==> src/rtl/sram_2port_bank_ctrl_if.sv <==
// Request/response bus between the datapath (master) and the SRAM bank sequencer (slave).
interface sram_2port_bank_ctrl_if #(
  parameter int WIDTH  = 8,
  parameter int ADDR_W = 4
);
  logic              req_valid;
  logic              req_ready;
  logic              req_we;
  logic [ADDR_W-1:0] req_addr_a;
  logic [ADDR_W-1:0] req_addr_b;
  logic [WIDTH-1:0]  req_wdata;
  logic              rsp_valid;
  logic              rsp_ready;
  logic [WIDTH-1:0]  rsp_rdata_a;
  logic [WIDTH-1:0]  rsp_rdata_b;
  logic              rsp_err;

  modport master (
    output req_valid, req_we, req_addr_a, req_addr_b, req_wdata, rsp_ready,
    input  req_ready, rsp_valid, rsp_rdata_a, rsp_rdata_b, rsp_err
  );

  modport slave (
    input  req_valid, req_we, req_addr_a, req_addr_b, req_wdata, rsp_ready,
    output req_ready, rsp_valid, rsp_rdata_a, rsp_rdata_b, rsp_err
  );
endinterface

==> src/rtl/sram_2port_bank_ctrl.sv <==
// DEPTH x WIDTH two-port SRAM bank (port A r/w, port B read-only) with its
// srclk / word-line access sequencer; one valid/ready request per access.
module sram_2port_bank_ctrl #(
  parameter int WIDTH      = 8,
  parameter int DEPTH      = 16,
  parameter int ADDR_W     = $clog2(DEPTH),
  parameter int PRE_CYCLES = 2,
  parameter int WL_CYCLES  = 2
) (
  input  logic                  clk,
  input  logic                  reset,
  sram_2port_bank_ctrl_if.slave bus,
  output logic                  srclk_p,
  output logic                  srclk_n,
  output logic                  pen,
  output logic                  pen_n,
  output logic [DEPTH-1:0]      word_a,
  output logic [DEPTH-1:0]      word_b
);

  typedef enum logic [2:0] {
    S_IDLE, S_CLK_DN, S_WL_ON, S_CLK_UP, S_WL_OFF, S_RESP
  } state_t;

  localparam int CNT_MAX = (PRE_CYCLES > WL_CYCLES) ? PRE_CYCLES : WL_CYCLES;
  localparam int CNT_W   = (CNT_MAX > 1) ? $clog2(CNT_MAX) : 1;
  localparam logic [CNT_W-1:0]  PRE_LAST = CNT_W'(PRE_CYCLES - 1);
  localparam logic [CNT_W-1:0]  WL_LAST  = CNT_W'(WL_CYCLES - 1);
  localparam logic [ADDR_W:0]   DEPTH_X  = (ADDR_W + 1)'(DEPTH);
  localparam logic [DEPTH-1:0]  ONE      = DEPTH'(1);

  state_t            state, state_d;
  logic [CNT_W-1:0]  cnt, cnt_d;

  logic              we_q;
  logic [ADDR_W-1:0] addr_a_q, addr_b_q;
  logic [WIDTH-1:0]  wdata_q;
  logic [WIDTH-1:0]  rdata_a_q, rdata_b_q;
  logic              err_q;

  logic [WIDTH-1:0]  mem [DEPTH];

  logic accept, capture, a_ok, b_ok, wl_on;

  assign accept  = (state == S_IDLE) && bus.req_valid;
  assign capture = (state == S_WL_ON) && (cnt == WL_LAST);
  assign a_ok    = {1'b0, addr_a_q} < DEPTH_X;
  assign b_ok    = {1'b0, addr_b_q} < DEPTH_X;
  assign wl_on   = (state == S_WL_ON) || (state == S_CLK_UP);

  always_ff @(posedge clk or negedge reset) begin
    if (!reset) begin
      state <= S_IDLE;
      cnt   <= '0;
    end else begin
      state <= state_d;
      cnt   <= cnt_d;
    end
  end

  always_comb begin
    state_d = state;
    cnt_d   = cnt;
    case (state)
      S_IDLE: begin
        if (bus.req_valid) begin
          state_d = S_CLK_DN;
          cnt_d   = '0;
        end
      end
      S_CLK_DN: begin
        if (cnt == PRE_LAST) begin
          state_d = S_WL_ON;
          cnt_d   = '0;
        end else begin
          cnt_d = cnt + 1'b1;
        end
      end
      S_WL_ON: begin
        if (cnt == WL_LAST) begin
          state_d = S_CLK_UP;
          cnt_d   = '0;
        end else begin
          cnt_d = cnt + 1'b1;
        end
      end
      S_CLK_UP: begin
        if (cnt == PRE_LAST) begin
          state_d = S_WL_OFF;
          cnt_d   = '0;
        end else begin
          cnt_d = cnt + 1'b1;
        end
      end
      S_WL_OFF: state_d = S_RESP;
      S_RESP:   if (bus.rsp_ready) state_d = S_IDLE;
      default:  state_d = S_IDLE;
    endcase
  end

  always_ff @(posedge clk or negedge reset) begin
    if (!reset) begin
      we_q     <= 1'b0;
      addr_a_q <= '0;
      addr_b_q <= '0;
      wdata_q  <= '0;
    end else if (accept) begin
      we_q     <= bus.req_we;
      addr_a_q <= bus.req_addr_a;
      addr_b_q <= bus.req_addr_b;
      wdata_q  <= bus.req_wdata;
    end
  end

  // Read data is taken from the pre-write contents on the same edge that commits the write.
  always_ff @(posedge clk or negedge reset) begin
    if (!reset) begin
      rdata_a_q <= '0;
      rdata_b_q <= '0;
      err_q     <= 1'b0;
    end else if (capture) begin
      rdata_a_q <= a_ok ? mem[addr_a_q] : '0;
      rdata_b_q <= b_ok ? mem[addr_b_q] : '0;
      err_q     <= !a_ok || !b_ok;
    end
  end

  always_ff @(posedge clk) begin
    if (capture && we_q && a_ok) mem[addr_a_q] <= wdata_q;
  end

  assign bus.req_ready   = (state == S_IDLE);
  assign bus.rsp_valid   = (state == S_RESP);
  assign bus.rsp_rdata_a = rdata_a_q;
  assign bus.rsp_rdata_b = rdata_b_q;
  assign bus.rsp_err     = err_q;

  assign srclk_p = !((state == S_CLK_DN) || (state == S_WL_ON));
  assign srclk_n = !srclk_p;
  assign pen     = we_q && (state inside {S_CLK_DN, S_WL_ON, S_CLK_UP, S_WL_OFF});
  assign pen_n   = !pen;
  assign word_a  = (wl_on && a_ok) ? (ONE << addr_a_q) : '0;
  assign word_b  = (wl_on && b_ok) ? (ONE << addr_b_q) : '0;

endmodule

==> src/flat_wrapper.sv <==
// flat-port wrapper written by rule: the top's interface ports become plain ports
module sram_2port_bank_ctrl_flat 
#(
  parameter int WIDTH      = 8,
  parameter int DEPTH      = 16,
  parameter int ADDR_W     = $clog2(DEPTH),
  parameter int PRE_CYCLES = 2,
  parameter int WL_CYCLES  = 2
)
  (clk, reset, srclk_p, srclk_n, pen, pen_n, word_a, word_b, bus_req_valid, bus_req_we, bus_req_addr_a, bus_req_addr_b, bus_req_wdata, bus_rsp_ready, bus_req_ready, bus_rsp_valid, bus_rsp_rdata_a, bus_rsp_rdata_b, bus_rsp_err);
  sram_2port_bank_ctrl_if #(.WIDTH(WIDTH), .ADDR_W(ADDR_W)) bus_i ();
  input  logic clk;
  input  logic reset;
  output logic srclk_p;
  output logic srclk_n;
  output logic pen;
  output logic pen_n;
  output logic [DEPTH-1:0] word_a;
  output logic [DEPTH-1:0] word_b;
  input wire logic [$bits(bus_i.req_valid)-1:0] bus_req_valid;
  input wire logic [$bits(bus_i.req_we)-1:0] bus_req_we;
  input wire logic [$bits(bus_i.req_addr_a)-1:0] bus_req_addr_a;
  input wire logic [$bits(bus_i.req_addr_b)-1:0] bus_req_addr_b;
  input wire logic [$bits(bus_i.req_wdata)-1:0] bus_req_wdata;
  input wire logic [$bits(bus_i.rsp_ready)-1:0] bus_rsp_ready;
  output wire logic [$bits(bus_i.req_ready)-1:0] bus_req_ready;
  output wire logic [$bits(bus_i.rsp_valid)-1:0] bus_rsp_valid;
  output wire logic [$bits(bus_i.rsp_rdata_a)-1:0] bus_rsp_rdata_a;
  output wire logic [$bits(bus_i.rsp_rdata_b)-1:0] bus_rsp_rdata_b;
  output wire logic [$bits(bus_i.rsp_err)-1:0] bus_rsp_err;
  assign bus_i.req_valid = bus_req_valid;
  assign bus_i.req_we = bus_req_we;
  assign bus_i.req_addr_a = bus_req_addr_a;
  assign bus_i.req_addr_b = bus_req_addr_b;
  assign bus_i.req_wdata = bus_req_wdata;
  assign bus_i.rsp_ready = bus_rsp_ready;
  assign bus_req_ready = bus_i.req_ready;
  assign bus_rsp_valid = bus_i.rsp_valid;
  assign bus_rsp_rdata_a = bus_i.rsp_rdata_a;
  assign bus_rsp_rdata_b = bus_i.rsp_rdata_b;
  assign bus_rsp_err = bus_i.rsp_err;
  sram_2port_bank_ctrl #(.WIDTH(WIDTH), .DEPTH(DEPTH), .ADDR_W(ADDR_W), .PRE_CYCLES(PRE_CYCLES), .WL_CYCLES(WL_CYCLES)) u_core (.clk(clk), .reset(reset), .bus(bus_i), .srclk_p(srclk_p), .srclk_n(srclk_n), .pen(pen), .pen_n(pen_n), .word_a(word_a), .word_b(word_b));
endmodule
==> config.mk <==
export PLATFORM = ihp-sg13g2
export DESIGN_NAME = sram_2port_bank_ctrl_flat
export DESIGN_NICKNAME = d
export VERILOG_FILES = /design/src/rtl/sram_2port_bank_ctrl_if.sv /design/src/rtl/sram_2port_bank_ctrl.sv /design/src/flat_wrapper.sv
export SDC_FILE = /design/constraint.sdc
export NUM_CORES = 1
export LEC_CHECK = 0
export ABC_AREA = 1
export BUFFER_PORTS_ARGS = -buffer_cell sg13g2_buf_4
export CAP_MARGIN = 15
export CELL_PAD_IN_SITES_DETAIL_PLACEMENT = 1
export CELL_PAD_IN_SITES_GLOBAL_PLACEMENT = 1
export CORE_ASPECT_RATIO = 2
export CORE_UTILIZATION = 25
export CTS_CLUSTER_SIZE = 8
export DETAILED_ROUTE_END_ITERATION = 7
export PLACE_DENSITY_LB_ADDON = 0.25
export SETUP_SLACK_MARGIN = 0.3
export SLEW_MARGIN = 5
export SYNTH_ARGS = -nofsm -noshare
export SYNTH_HDL_FRONTEND = slang
export SYNTH_SLANG_ARGS = --single-unit
export TNS_END_PERCENT = 10
==> constraint.sdc <==
create_clock -name clk -period 3.38 [get_ports clk]
set_input_delay 0.169 -clock clk [delete_from_list [all_inputs] [get_ports clk]]
set_output_delay 0.169 -clock clk [all_outputs]
set_load 0.02 [all_outputs]
* Word-level counts from Yosys, hierarchy flattened
Memory sizes are Yosys's and may differ from the RTL's. A register that Yosys moved wholly into a read port is not among the register bits. Index checks and enable logic that the tools add are counted.
Word-level totals: flip-flop bits (word level) 21, latch bits 0, bits in writable memories 128, bits in read-only memories 0, output and inout port bits 55, logic and storage cells 49, memories kept 1
Memory list:
- u_core.mem | depth 16, bits a word 8, read ports 2, clocked after memory_dff 2, wr ports 1, line sram_2port_bank_ctrl.sv:41 | logic [WIDTH-1:0] mem [DEPTH];
Operators by class: add/sub/neg operators 1, multipliers 0, divide/modulo/power cells 0, $lt $le $gt $ge 0, eq/ne operators 10, shifts and indexed selects 2, muxes and demuxes 13, bitwise logic cells 0, reduce and logical (&&, ||, !) cells 16
Operator list (count):
- $mux 16 | 2
- $shl 1x4->16 const A | 2
- $pmux 3 s6 | 1
- $mux 3 | 5
- $eq 3x2->1 const B | 2
- $eq 3x3->1 const B | 2
- $ne 2x1->1 const B | 3
- $reduce_and 5->1 | 1
- $logic_and 1x1->1 | 4
- $logic_not 1->1 | 4
- $mux 1 | 4
- $ne 2x2->1 const B | 2
- $reduce_bool 4->1 | 1
- $eq 3x1->1 const B | 1
- $logic_not 3->1 | 1
- $reduce_or 3->1 | 1
- $logic_or 1x1->1 | 2
- $pmux 1 s2 | 1
- $reduce_and 2->1 | 1
- $reduce_bool 2->1 | 1
- $add 1x1->1 const B | 1

* Logic depth before layout (Yosys ltp)
Gate-level depths: netlist of run 1.
word-level depth 5, gate-level depth with buffers 12, mapped depth without buffers 10

* Worst setup path after synthesis of run 1
No wires, ideal clock.
kind flip-flop to flip-flop, start reg u_core.state[1], end mem u_core.mem[13][0], arrival 1091 ps, path slack 2161 ps, stages on the path, launching flop included 12, cell sequence dfrbpq_1 -> buf_8 -> nor2b_2 -> buf_8 -> nand3_1 -> buf_4 -> nor2_2 -> buf_8 -> buf_16 -> nand2_2 -> buf_4 -> o21ai_1
Between the ends: word-level cells in the longest chain between the ends 5
Ends and longest elaborated chain:
- start: declaration | line sram_2port_bank_ctrl.sv:32 | state_t state, state_d;
- start signal: assignment | line sram_2port_bank_ctrl.sv:56 | state <= state_d;
- $eq 3x2->1 | line sram_2port_bank_ctrl.sv:46 | assign capture = (state == S_WL_ON) && (cnt == WL_LAST);
- $logic_and 1x1->1 | line sram_2port_bank_ctrl.sv:46
- $logic_and 1x1->1 | line sram_2port_bank_ctrl.sv:129 | if (capture && we_q && a_ok) mem[addr_a_q] <= wdata_q;
- $mux 1 | line sram_2port_bank_ctrl.sv:129
- $mux 1 (not written as such) | line sram_2port_bank_ctrl.sv:129
- end: declaration | line sram_2port_bank_ctrl.sv:41
Every way passes these cells.

==> out/metrics.csv, run 1 <==
stage;metric;value;unit
logic_synthesis;synth top area cells;dfrbpq_1, nand2_1, o21ai_1;
flow_run;Max-Cap Viols;0;
worst_setup_path;Startpoint Class;flip-flop;
drt;detailed-route wire length per cell;36.2;um
logic_synthesis;#FFs+latches synth;165;
drt;drt drc;0;
drt;routed wl Metal4;4.10;mm
clock_network;cts bufs inserted;49;
timing;Post-Route Setup TNS;0;ns
finish;fill count;4926;
clock_network;Post-CTS Setup Inserts;0;
outcome;status;finished, violations left;
global_routing;initial antenna violation count;0;
global_routing;global route overflow;0;
global_routing;vias in the first global route;9426;
logic_synthesis;Synth area leader;dfrbpq_1;
logic_synthesis;Main synth FF type;dfrbpq_1;
clock_network;CTS Root Cell;buf_16;
logic_synthesis;Syn Area/Cell;13.5;um^2
min_path;WHS Endpoint;u_core.addr_a_q[1];
worst_setup_path;CP most frequent cell;nand2_1;
drt;top routing layer used;Metal5;
timing;RSZ-0062 raised after global routing;no;
floorplan;Initial Util;25.3;%
clock_network;clk buf depth;3;
floorplan;Die H;402;um
worst_setup_path;delay-heaviest family, CP;buffers and inverters;
min_path;Hold Crit Class;input pin to flip-flop;
pwr;VDD IR max;4530;uV
worst_setup_path;R2R Setup Slk;1.28;ns
pwr;Leakage;2790;nW
timing;Relative slew margins;77.1;%
timing;Clock Skews;0.0104;ns
worst_setup_path;CP peak stage delay;0.34;ns
drt;average vias per placed instance;6.02;
finish;non-filler instance count after layout;1549;
finish;layout cell share with drive strength beyond 1;9.49;%
placement;cell count after placement;1485;
finish;commonest cells after routing, fill and taps aside;nand2_1, dfrbpq_1, nor2_1;
floorplan;FP Rows;96;
drt;Iter 0 DRT Violations;697;
worst_setup_path;CP Data Required Time;3.56;ns
logic_synthesis;post-synthesis cell type count;24;
finish;Layout area overhead;26.7;%
timing;Slew @ Worst Pin;0.575;ns
global_routing;largest net degree at the start of global routing;17;
worst_setup_path;origin of the critical flop-to-flop path;u_core.addr_a_q[0];
logic_synthesis;Syn Std Cell Area;16800;um^2
finish;Final #Nets;1567;
floorplan;n_taps;0;
timing;max-fanout violation count;1;
clock_network;CTS tree;done;
floorplan;area of the core;66400;um^2
timing;fin crit share;62.0;%
logic_synthesis;YS warnings;1;
outcome;failing checks;max-fanout violations;
placement;routability cong.;0.551;
placement;DP HPWL;45.9;mm
floorplan;die area;87700;um^2
drt;antenna-violating nets left;0;
logic_synthesis;Mapped Cells;1243;
clock_network;hold_buf cts;10;
clock_network;Clock Latency Late Sink;0.30;ns
drt;vias post-DR;9325;
timing;Final Hold Viols;0;
finish;commonest non-fill, non-tap cell in the layout;nand2_1;
clock_network;CTS Sinks;165;
pwr;post-layout power;9.91;mW
floorplan;Die W;218;um
global_routing;Total GRT Usage;8.62;%
drt;drt total wl;56.1;mm
worst_setup_path;critical path cell sequence;buf_1, nand2_1, inv_1, buf_1, a21oi_1, nand2_1, nand3_1, nand2_1, nand2_1, nand2_1;
finish;n_diodes;0;
placement;count of input and output buffers;74;
floorplan;IO Pins;76;
logic_synthesis;Synth top area share;48.1;%
pwr;Cell Pwr Density;465;nW/um^2
worst_setup_path;CP Capture Type;flip-flop;
worst_setup_path;Buf/Inv on CP;3;
timing;Final Slew Violations;0;
worst_setup_path;FF-to-FF path depth;10;
timing;Tmin final;2.10;ns
min_path;critical hold path startpoint;bus_req_addr_a[1];
timing;Final setup viols;0;
worst_setup_path;slowest CP cell;buf_1;
drt;drt first pass iters;5;
clock_network;Worst-path clk slew;0.02;ns
clock_network;PostCTS Resize Cnt;0;
drt;wl on Metal2;31.6;mm
timing;FMAX;477;MHz
min_path;hold path depth;3;
logic_synthesis;Seq/Total Area, Yosys;48.1;%
global_routing;first-pass GRT wire length;79.6;mm
worst_setup_path;critical path fanouts, max;8;
drt;Metal3 wire length;20.3;mm
worst_setup_path;Crit Path Category;flip-flop to flip-flop;
worst_setup_path;data arrival time of the critical path;2.28;ns
worst_setup_path;reg-to-reg endpoint;u_core.bus.rsp_rdata_a[3];
clock_network;H-tree Lvls;5;
-- cells in the mapped netlist, types with 16 or more instances --
master / count
a21oi_1: 63
nand3_1: 75
buf_1: 47
nor2b_1: 52
inv_1: 66
nor3_1: 41
nor2_1: 147
and2_1: 16
o21ai_1: 133
nand2_1: 365
buf_2: 18
nand2_2: 16
dfrbpq_1: 165
-- worst reg2reg max path, stage by stage, from the launching register on --
cell and delay (ns):
dfrbpq_1 0.22, buf_1 0.24, nand2_1 0.30, inv_1 0.27
buf_1 0.34, a21oi_1 0.14, nand2_1 0.07, nand3_1 0.19
nand2_1 0.09, nand2_1 0.07, nand2_1 0.04
-- power breakdown --
part	total, mW	internal, mW	switching (mW)
clock network	2.91	2.10	0.806
registers	4.03	3.62	0.411
logic	2.97	0.877	2.09
total	9.91	6.60	3.31
-- through the flow --
stage	cell area, um^2	utilization, %	setup slack [ns]	hold slack, ns
detailed placement	18900	28.5	1.26	0.283
global placement	18900	28.5	1.26	0.280
CTS	21300	32.1	1.23	0.00510
global route	21300	32.1	1.07	0.000718
finish	21300	32.1	1.28	0.0556
floorplan	17700	-	2.16	0.248
-- registers in the layout, indices dropped and copies added (netlist names) --
signal                  count
u_core.cnt                  1
u_core.bus.rsp_rdata_b      8
u_core.addr_b_q             4
u_core.state                3
u_core.mem                128
u_core.we_q                 1
u_core.bus.rsp_rdata_a      8
u_core.wdata_q              8
u_core.addr_a_q             4
-- routing by layer --
| layer | vias up | global-route usage (%) |
|---|---|---|
| Metal5 | - | 0 |
| Metal4 | 4 | 1.18 |
| Metal3 | 276 | 11.0 |
| Metal2 | 4446 | 23.8 |
| Metal1 | 4599 | - |
-- how the worst max path moves through the flow --
stage                             from                   endpoint  slack (ns)  cells after the start
finish              u_core.addr_a_q[0]  u_core.bus.rsp_rdata_a[3]        1.28                     10
global route           u_core.state[1]          u_core.mem[10][0]        1.07                      8
CTS                    u_core.state[1]          u_core.mem[15][2]        1.23                      9
detailed placement     u_core.state[1]          u_core.mem[10][5]        1.26                      8
global placement    u_core.addr_a_q[0]  u_core.bus.rsp_rdata_a[3]        1.26                     10
floorplan              u_core.state[1]          u_core.mem[13][0]        2.16                     11
-- kinds of logic (layout without fill, tap and decap cells) --
logic type,Yosys count,after routing,share of synthesized area (%)
AND/OR/NAND/NOR,718,718,33.4
AO/OA/AOI/OAI,206,206,11.2
flip-flops,165,165,48.1
buffers and inverters,152,331,7.19
other,2,129,0.0863
-- final cells by class --
| type | instances | area (um^2) | area share (%) |
|---|---|---|---|
| sequential | 165 | 8080 | 37.9 |
| multi-input combinational | 924 | 7510 | 35.2 |
| clock buffer | 49 | 2220 | 10.4 |
| timing repair buffer | 208 | 2140 | 10.1 |
| tie | 129 | 936 | 4.39 |
| inverter | 69 | 385 | 1.81 |
| clock inverter | 5 | 27.2 | 0.128 |
No activity file was read; power rests on OpenSTA's default activity.
==> run 2, diff against run 1 <==
ABC_AREA = 0   (was 1)
clock period = 1.8 ns   (was 3.38 ns; I/O delays follow)
==> run 2 against run 1 <==
Compared with the run above:
- the run still ends with max-fanout violations unresolved
- global-route usage fell by 2.3 points
- sequential power rose by 99%
- core utilization rose by 0.091 points
- cell area fell by 3.6%
- fmax rose by 48%
- die area fell by 3.1%
- clock-buffer cell count did not move
- synthesized cell count fell by 47%
- area after synthesis fell by 3.6%
- register-to-register slack got worse by 0.90 ns
- critical path type unchanged
- largest cell class unchanged
- largest power group unchanged
==> out/metrics.csv, run 2 <==
stage;metric;value;unit
finish;commonest non-fill, non-tap cell in the layout;mux2_1;
drt;drt total wl;40.1;mm
clock_network;Worst-path clk slew;0.02;ns
placement;routability cong.;0.474;
drt;Metal3 wire length;16.3;mm
timing;Setup WS post-layout;0.381;ns
pwr;Seq pwr share;41.6;%
worst_setup_path;delay-heaviest family, CP;multiplexers;
finish;multi-input logic area;7050;um^2
pwr;share of power burned in the clock network;28.3;%
drt;Iter 0 DRT Violations;279;
finish;commonest cells after routing, fill and taps aside;mux2_1, dfrbpq_1, tiehi;
worst_setup_path;CP Launch Point;u_core.addr_a_q[2];
worst_setup_path;FF-to-FF path depth;5;
global_routing;GRT busiest layer;Metal2;
worst_setup_path;Crit path depth;5;
finish;Reg with most FFs;u_core.mem;
worst_setup_path;CP Capture Type;flip-flop;
placement;cell count after placement;885;
logic_synthesis;Syn Std Cell Area;16200;um^2
logic_synthesis;#FFs+latches synth;165;
worst_setup_path;worst setup path endpoint;u_core.bus.rsp_rdata_a[1];
timing;RSZ-0062 raised after global routing;yes;
clock_network;Clock Latency Late Sink;0.30;ns
pwr;NetSw;4.77;mW
timing;fin crit share;78.8;%
clock_network;Post-CTS Setup Inserts;0;
pwr;Sw Ratio;24.8;%
drt;routed wl Metal4;279;um
clock_network;clk buf depth;3;
outcome;failing checks;max-fanout violations;
drt;antenna-violating nets left;0;
logic_synthesis;post-synthesis cell type count;30;
floorplan;Die W;215;um
global_routing;vias in the first global route;6553;
finish;design area;20500;um^2
placement;pre-CTS setup slack;0.352;ns
logic_synthesis;Synth top area share;49.9;%
floorplan;area of the core;63800;um^2
worst_setup_path;R2R Setup Slk;0.38;ns
logic_synthesis;synth top area cells;dfrbpq_1, mux2_1, mux4_1;
floorplan;Initial Util;25.4;%
worst_setup_path;origin of the critical flop-to-flop path;u_core.addr_a_q[2];
timing;Tmin final;1.42;ns
worst_setup_path;slowest CP cell;dfrbpq_1;
worst_setup_path;critical path cell sequence;buf_1, mux4_1, mux2_1, nand2_1, nand4_1;
timing;Post-Route Setup TNS;0;ns
placement;placed inst area;18000;um^2
placement;count of input and output buffers;74;
logic_synthesis;Post-synth top cells;mux2_1, dfrbpq_1, mux4_1, nor2_1, nand2_1;
global_routing;largest net degree at the start of global routing;17;
logic_synthesis;Synth area leader;dfrbpq_1;
clock_network;H-tree Lvls;5;
drt;vias post-DR;6010;
finish;Largest register FFs;128;
worst_setup_path;CP peak stage delay;0.34;ns
timing;Final Hold Viols;0;
timing;max-fanout violation count;1;
floorplan;die area;85000;um^2
worst_setup_path;CP Data Required Time;1.94;ns
outcome;status;finished, violations left;
drt;wl on Metal2;23.5;mm
finish;FF+latch area;8090;um^2
finish;non-filler instance count after layout;956;
global_routing;global route overflow;0;
global_routing;initial antenna violation count;0;
drt;drt first pass iters;4;
drt;average vias per placed instance;6.29;
global_routing;GRT Metal3 Usage;9.25;%
finish;fill count;4285;
logic_synthesis;Seq/Total Area, Yosys;49.9;%
timing;FMAX;705;MHz
finish;layout cell share with drive strength beyond 1;16.5;%
timing;Relative slew margins;83.3;%
finish;n_diodes;0;
clock_network;CTS tree;done;
global_routing;Metal4 Use GR;0.0254;%
drt;detailed-route wire length per cell;42.0;um
pwr;VDD IR max;10900;uV
worst_setup_path;Crit Path Category;flip-flop to flip-flop;
logic_synthesis;Mapped Cells;658;
global_routing;Total GRT Usage;6.35;%
clock_network;cts bufs inserted;49;
floorplan;n_taps;0;
floorplan;FP Rows;94;
worst_setup_path;data arrival time of the critical path;1.56;ns
worst_setup_path;Startpoint Class;flip-flop;
pwr;combinational fraction of design power;30.1;%
clock_network;CTS Root Cell;buf_16;
pwr;internal power;14.5;mW
timing;Clock Skews;0.00984;ns
timing;Slew @ Worst Pin;0.420;ns
flow_run;Max-Cap Viols;0;
worst_setup_path;critical path fanouts, max;8;
min_path;Hold Crit Class;input pin to asynchronous set/reset pin;
logic_synthesis;Main synth FF type;dfrbpq_1;
logic_synthesis;most common cell in the netlist;mux2_1;
worst_setup_path;reg-to-reg endpoint;u_core.bus.rsp_rdata_a[1];
placement;DP HPWL;30.8;mm
floorplan;IO Pins;76;
pwr;post-layout power;19.2;mW
global_routing;first-pass GRT wire length;56.9;mm
drt;drt drc;0;
worst_setup_path;Buf/Inv on CP;1;
timing;Final setup viols;0;
pwr;Leakage;2790;nW
logic_synthesis;YS warnings;1;
clock_network;CTS Sinks;165;
global_routing;GR Util Metal2;16.8;%
pwr;Cell Pwr Density;937;nW/um^2
finish;Final #Nets;974;
floorplan;Die H;395;um
logic_synthesis;Syn Area/Cell;24.6;um^2
finish;Layout area overhead;26.7;%
timing;Final Slew Violations;0;
## run 2: layer usage
| metal | vias to the layer above | part of all wire, % |
|---|---|---|
| Metal4 | 0 | 0.70 |
| Metal5 | - | 0 |
| Metal3 | 47 | 41 |
| Metal2 | 2890 | 59 |
| Metal1 | 3073 | - |
## run 2: worst min path at each step
stage	from	endpoint	slack [ns]	depth (start not counted)
after floorplan	reset	u_core.addr_a_q[0]	0.19	0
after global placement	bus_req_addr_b[2]	u_core.addr_b_q[2]	0.29	2
after detailed placement	bus_req_wdata[5]	u_core.wdata_q[5]	0.29	2
after CTS	reset	u_core.bus.rsp_rdata_b[1]	0.01	1
after global routing	reset	u_core.bus.rsp_rdata_b[1]	0.01	1
final	reset	u_core.bus.rsp_rdata_b[1]	0.05	1
## run 2: metrics by stage
step                hold slack (ns)  utilization, %
finish                       0.0452            32.2
global route                0.00966            32.2
CTS                          0.0145            32.1
detailed placement            0.286            28.2
global placement              0.286            28.2
floorplan                     0.187               -
## run 2: final cells by class
| class | instances | share of cell area, % |
|---|---|---|
| clock buffers | 49 | 10.8 |
| clock inverters | 5 | 0.133 |
| inverters | 6 | 0.159 |
| multi-input cells | 410 | 34.3 |
| flip-flops and latches | 165 | 39.4 |
| tie cells | 129 | 4.56 |
| repair buffers | 192 | 10.6 |
## run 2: worst register-to-register path, stage delays in order, from the launching register on
cell,delay (ns)
dfrbpq_1,0.34
buf_1,0.31
mux4_1,0.30
mux2_1,0.13
nand2_1,0.04
nand4_1,0.14
## run 2: what timing repair did
item                       CTS  global route
hold buffers                17             0
setup endpoints to repair   18            85
hold endpoints to repair    17             0
resized for setup            2             9
## run 2: kinds of logic after synthesis
group	share of synthesized area, %
AO/OA/AOI/OAI	0.459
XOR/XNOR	0.269
buffers and inverters	6.68
flip-flops	49.9
multiplexers	34.0
other	0.0895
AND/OR/NAND/NOR	8.68
## run 2: power groups by stage
stage | combinational [mW] | sequential [mW] | clock (mW)
after detailed placement | 5.77 | 8.05 | 0
after global placement | 5.75 | 8.04 | 0
after global routing | 6.18 | 8.19 | 5.64
final | 5.79 | 8.02 | 5.44
after floorplan | 4.54 | 7.62 | 0
after CTS | 5.83 | 8.03 | 5.48
==> run 3, diff against run 2 <==
clock period = 1.4 ns   (was 1.8 ns; I/O delays follow)
==> run 3 against run 2 <==
Compared with the run above:
- the flow still finishes with violations (max-fanout violations)
- cell area rose by 8.6%
- clock-buffer cell count did not move
- total power rose by 36%
- cell count rose by 8.1%
- worst hold slack improved by 0.27 ns
- sequential power rose by 27%
- critical path depth rose by 3
- first-iteration DRC count fell by 13%
- core utilization rose by 2.8 points
- sequential share of layout area fell by 3.0 points
- die area did not move
- critical endpoint is now u_core.mem[10][4]
- largest cell class unchanged
- largest power group unchanged
==> out/metrics.csv, run 3 (synthesized netlist as in run 2, its figures left out) <==
stage;metric;value;unit
finish;layout cell share with drive strength beyond 1;25.8;%
pwr;NetSw;6.56;mW
timing;fin crit share;86.4;%
pwr;internal power;19.7;mW
clock_network;Worst-path clk slew;0.02;ns
drt;routed wl Metal4;661;um
min_path;hold path depth;2;
worst_setup_path;CP Capture Type;flip-flop;
floorplan;FP Rows;94;
worst_setup_path;Startpoint Class;flip-flop;
timing;Final setup viols;0;
min_path;Hold Crit Class;flip-flop to flip-flop;
drt;Metal3 wire length;17.1;mm
drt;average vias per placed instance;6.15;
pwr;share of power burned in the clock network;26.6;%
finish;Reg with most FFs;u_core.mem;
clock_network;Clock Latency Late Sink;0.30;ns
worst_setup_path;Crit Path Category;flip-flop to flip-flop;
outcome;status;finished, violations left;
clock_network;clk buf depth;3;
timing;Setup WS post-layout;0.190;ns
worst_setup_path;FF-to-FF path depth;8;
pwr;Cell Pwr Density;1180;nW/um^2
pwr;Leakage;2710;nW
placement;routability cong.;0.484;
clock_network;CTS Root Cell;buf_16;
global_routing;initial antenna violation count;0;
drt;Iter 0 DRT Violations;243;
floorplan;Initial Util;25.4;%
timing;max-fanout violation count;1;
finish;Largest register FFs;128;
finish;n_diodes;0;
worst_setup_path;critical path cell sequence;buf_1, nor2b_2, nand4_1, buf_4, buf_1, nor2_2, buf_2, mux2_1;
worst_setup_path;CP peak stage delay;0.19;ns
drt;detailed-route wire length per cell;40.7;um
drt;drt first pass iters;4;
finish;design area;22300;um^2
clock_network;CTS Sinks;165;
timing;FMAX;827;MHz
drt;vias post-DR;6352;
floorplan;IO Pins;76;
finish;commonest non-fill, non-tap cell in the layout;mux2_1;
floorplan;Die H;395;um
pwr;combinational fraction of design power;34.4;%
global_routing;global route overflow;0;
placement;DP HPWL;31.5;mm
global_routing;first-pass GRT wire length;60.3;mm
global_routing;Total GRT Usage;6.70;%
placement;count of input and output buffers;74;
outcome;failing checks;max-fanout violations;
timing;WHS;0.311;ns
finish;Final #Nets;1051;
placement;placed inst area;18500;um^2
worst_setup_path;CP most frequent cell;buf_1;
worst_setup_path;critical path fanouts, max;8;
floorplan;die area;85000;um^2
floorplan;Die W;215;um
finish;Layout area overhead;37.5;%
floorplan;area of the core;63800;um^2
timing;Clock Skews;0.00846;ns
timing;RSZ-0062 raised after global routing;yes;
clock_network;cts bufs inserted;49;
flow_run;Max-Cap Viols;0;
pwr;post-layout power;26.3;mW
clock_network;CTS tree;done;
pwr;Sw Ratio;25.0;%
timing;Slew @ Worst Pin;0.316;ns
drt;wl on Metal2;24.3;mm
placement;cell count after placement;913;
finish;non-filler instance count after layout;1033;
floorplan;n_taps;0;
pwr;Seq pwr share;38.9;%
finish;commonest cells after routing, fill and taps aside;mux2_1, dfrbpq_1, tiehi;
timing;Final Hold Viols;0;
worst_setup_path;slowest CP cell;dfrbpq_2;
global_routing;largest net degree at the start of global routing;17;
timing;Relative slew margins;87.4;%
drt;drt total wl;42.1;mm
clock_network;H-tree Lvls;5;
drt;antenna-violating nets left;0;
worst_setup_path;data arrival time of the critical path;1.39;ns
pwr;VDD IR max;17600;uV
placement;pre-CTS setup slack;-0.0749;ns
global_routing;vias in the first global route;6964;
timing;Tmin final;1.21;ns
worst_setup_path;CP Data Required Time;1.58;ns
timing;Final Slew Violations;0;
drt;drt drc;0;
==> run 3: cell count changes in the layout (fill, tap and decap cells not counted), sizes merged <==
cell | previous run | this run
buf | 224 | 298
dlygate4sd3 | 17 | 20
==> run 3: power groups by stage <==
stage | registers (mW) | logic (mW) | clock network, mW
floorplan | 9.80 | 5.84 | 0
global placement | 10.3 | 7.87 | 0
detailed placement | 10.3 | 7.90 | 0
CTS | 10.2 | 8.78 | 7.04
global route | 10.4 | 9.63 | 7.26
finish | 10.2 | 9.05 | 7.00
==> run 3: worst max-delay path: cells and delay by family, from the launching register on <==
kind	cells	cell delay [ns]
flops	1	0.19
simple gates	3	0.31
buf+inv	4	0.44
mux	1	0.17
==> run 3: what timing repair did <==
item | in CTS | in global routing
endpoints found under the hold margin | 23 | 0
resized for setup | 88 | 50
setup endpoints to repair | 198 | 199
hold buffers | 20 | 0
pin swaps | 21 | 12
setup buffers | 30 | 16
==> run 3: path summary, 6_finish.rpt <==
check,from,slack (ns),to
max in group asynchronous,reset,0.59,u_core.wdata_q[4]
worst max-delay path,u_core.state[2],0.19,u_core.mem[10][4]
worst min-delay path,u_core.bus.rsp_rdata_a[7],0.31,u_core.bus.rsp_rdata_a[7]
worst max register to register,u_core.state[2],0.19,u_core.mem[10][4]
worst min register to register,u_core.bus.rsp_rdata_a[7],0.31,u_core.bus.rsp_rdata_a[7]
min in group asynchronous,reset,0.38,u_core.we_q
==> run 3: metal layers <==
layer	share of wire, %	up-vias	track usage, %
Metal1	-	3223	-
Metal2	58	3076	17.8
Metal3	41	53	9.67
Metal4	1.6	0	0.112
Metal5	0	-	0
==> run 3: cell type report <==
| type | count | area (um^2) |
|---|---|---|
| fill | 4208 | 41500 |
| sequential | 165 | 8100 |
| multi-input combinational | 410 | 7200 |
| timing repair buffer | 269 | 3760 |
| clock buffer | 49 | 2220 |
| tie | 129 | 936 |
| inverter | 6 | 49.0 |
| clock inverter | 5 | 27.2 |
==> run 3: stage by stage <==
step	setup TNS, ns	utilization [%]
3_5_place_dp	-0.478	29.0
5_1_grt	0	35.0
3_3_place_gp	-0.391	29.0
6_report	0	35.0
2_1_floorplan	0	-
4_1_cts	0	34.3
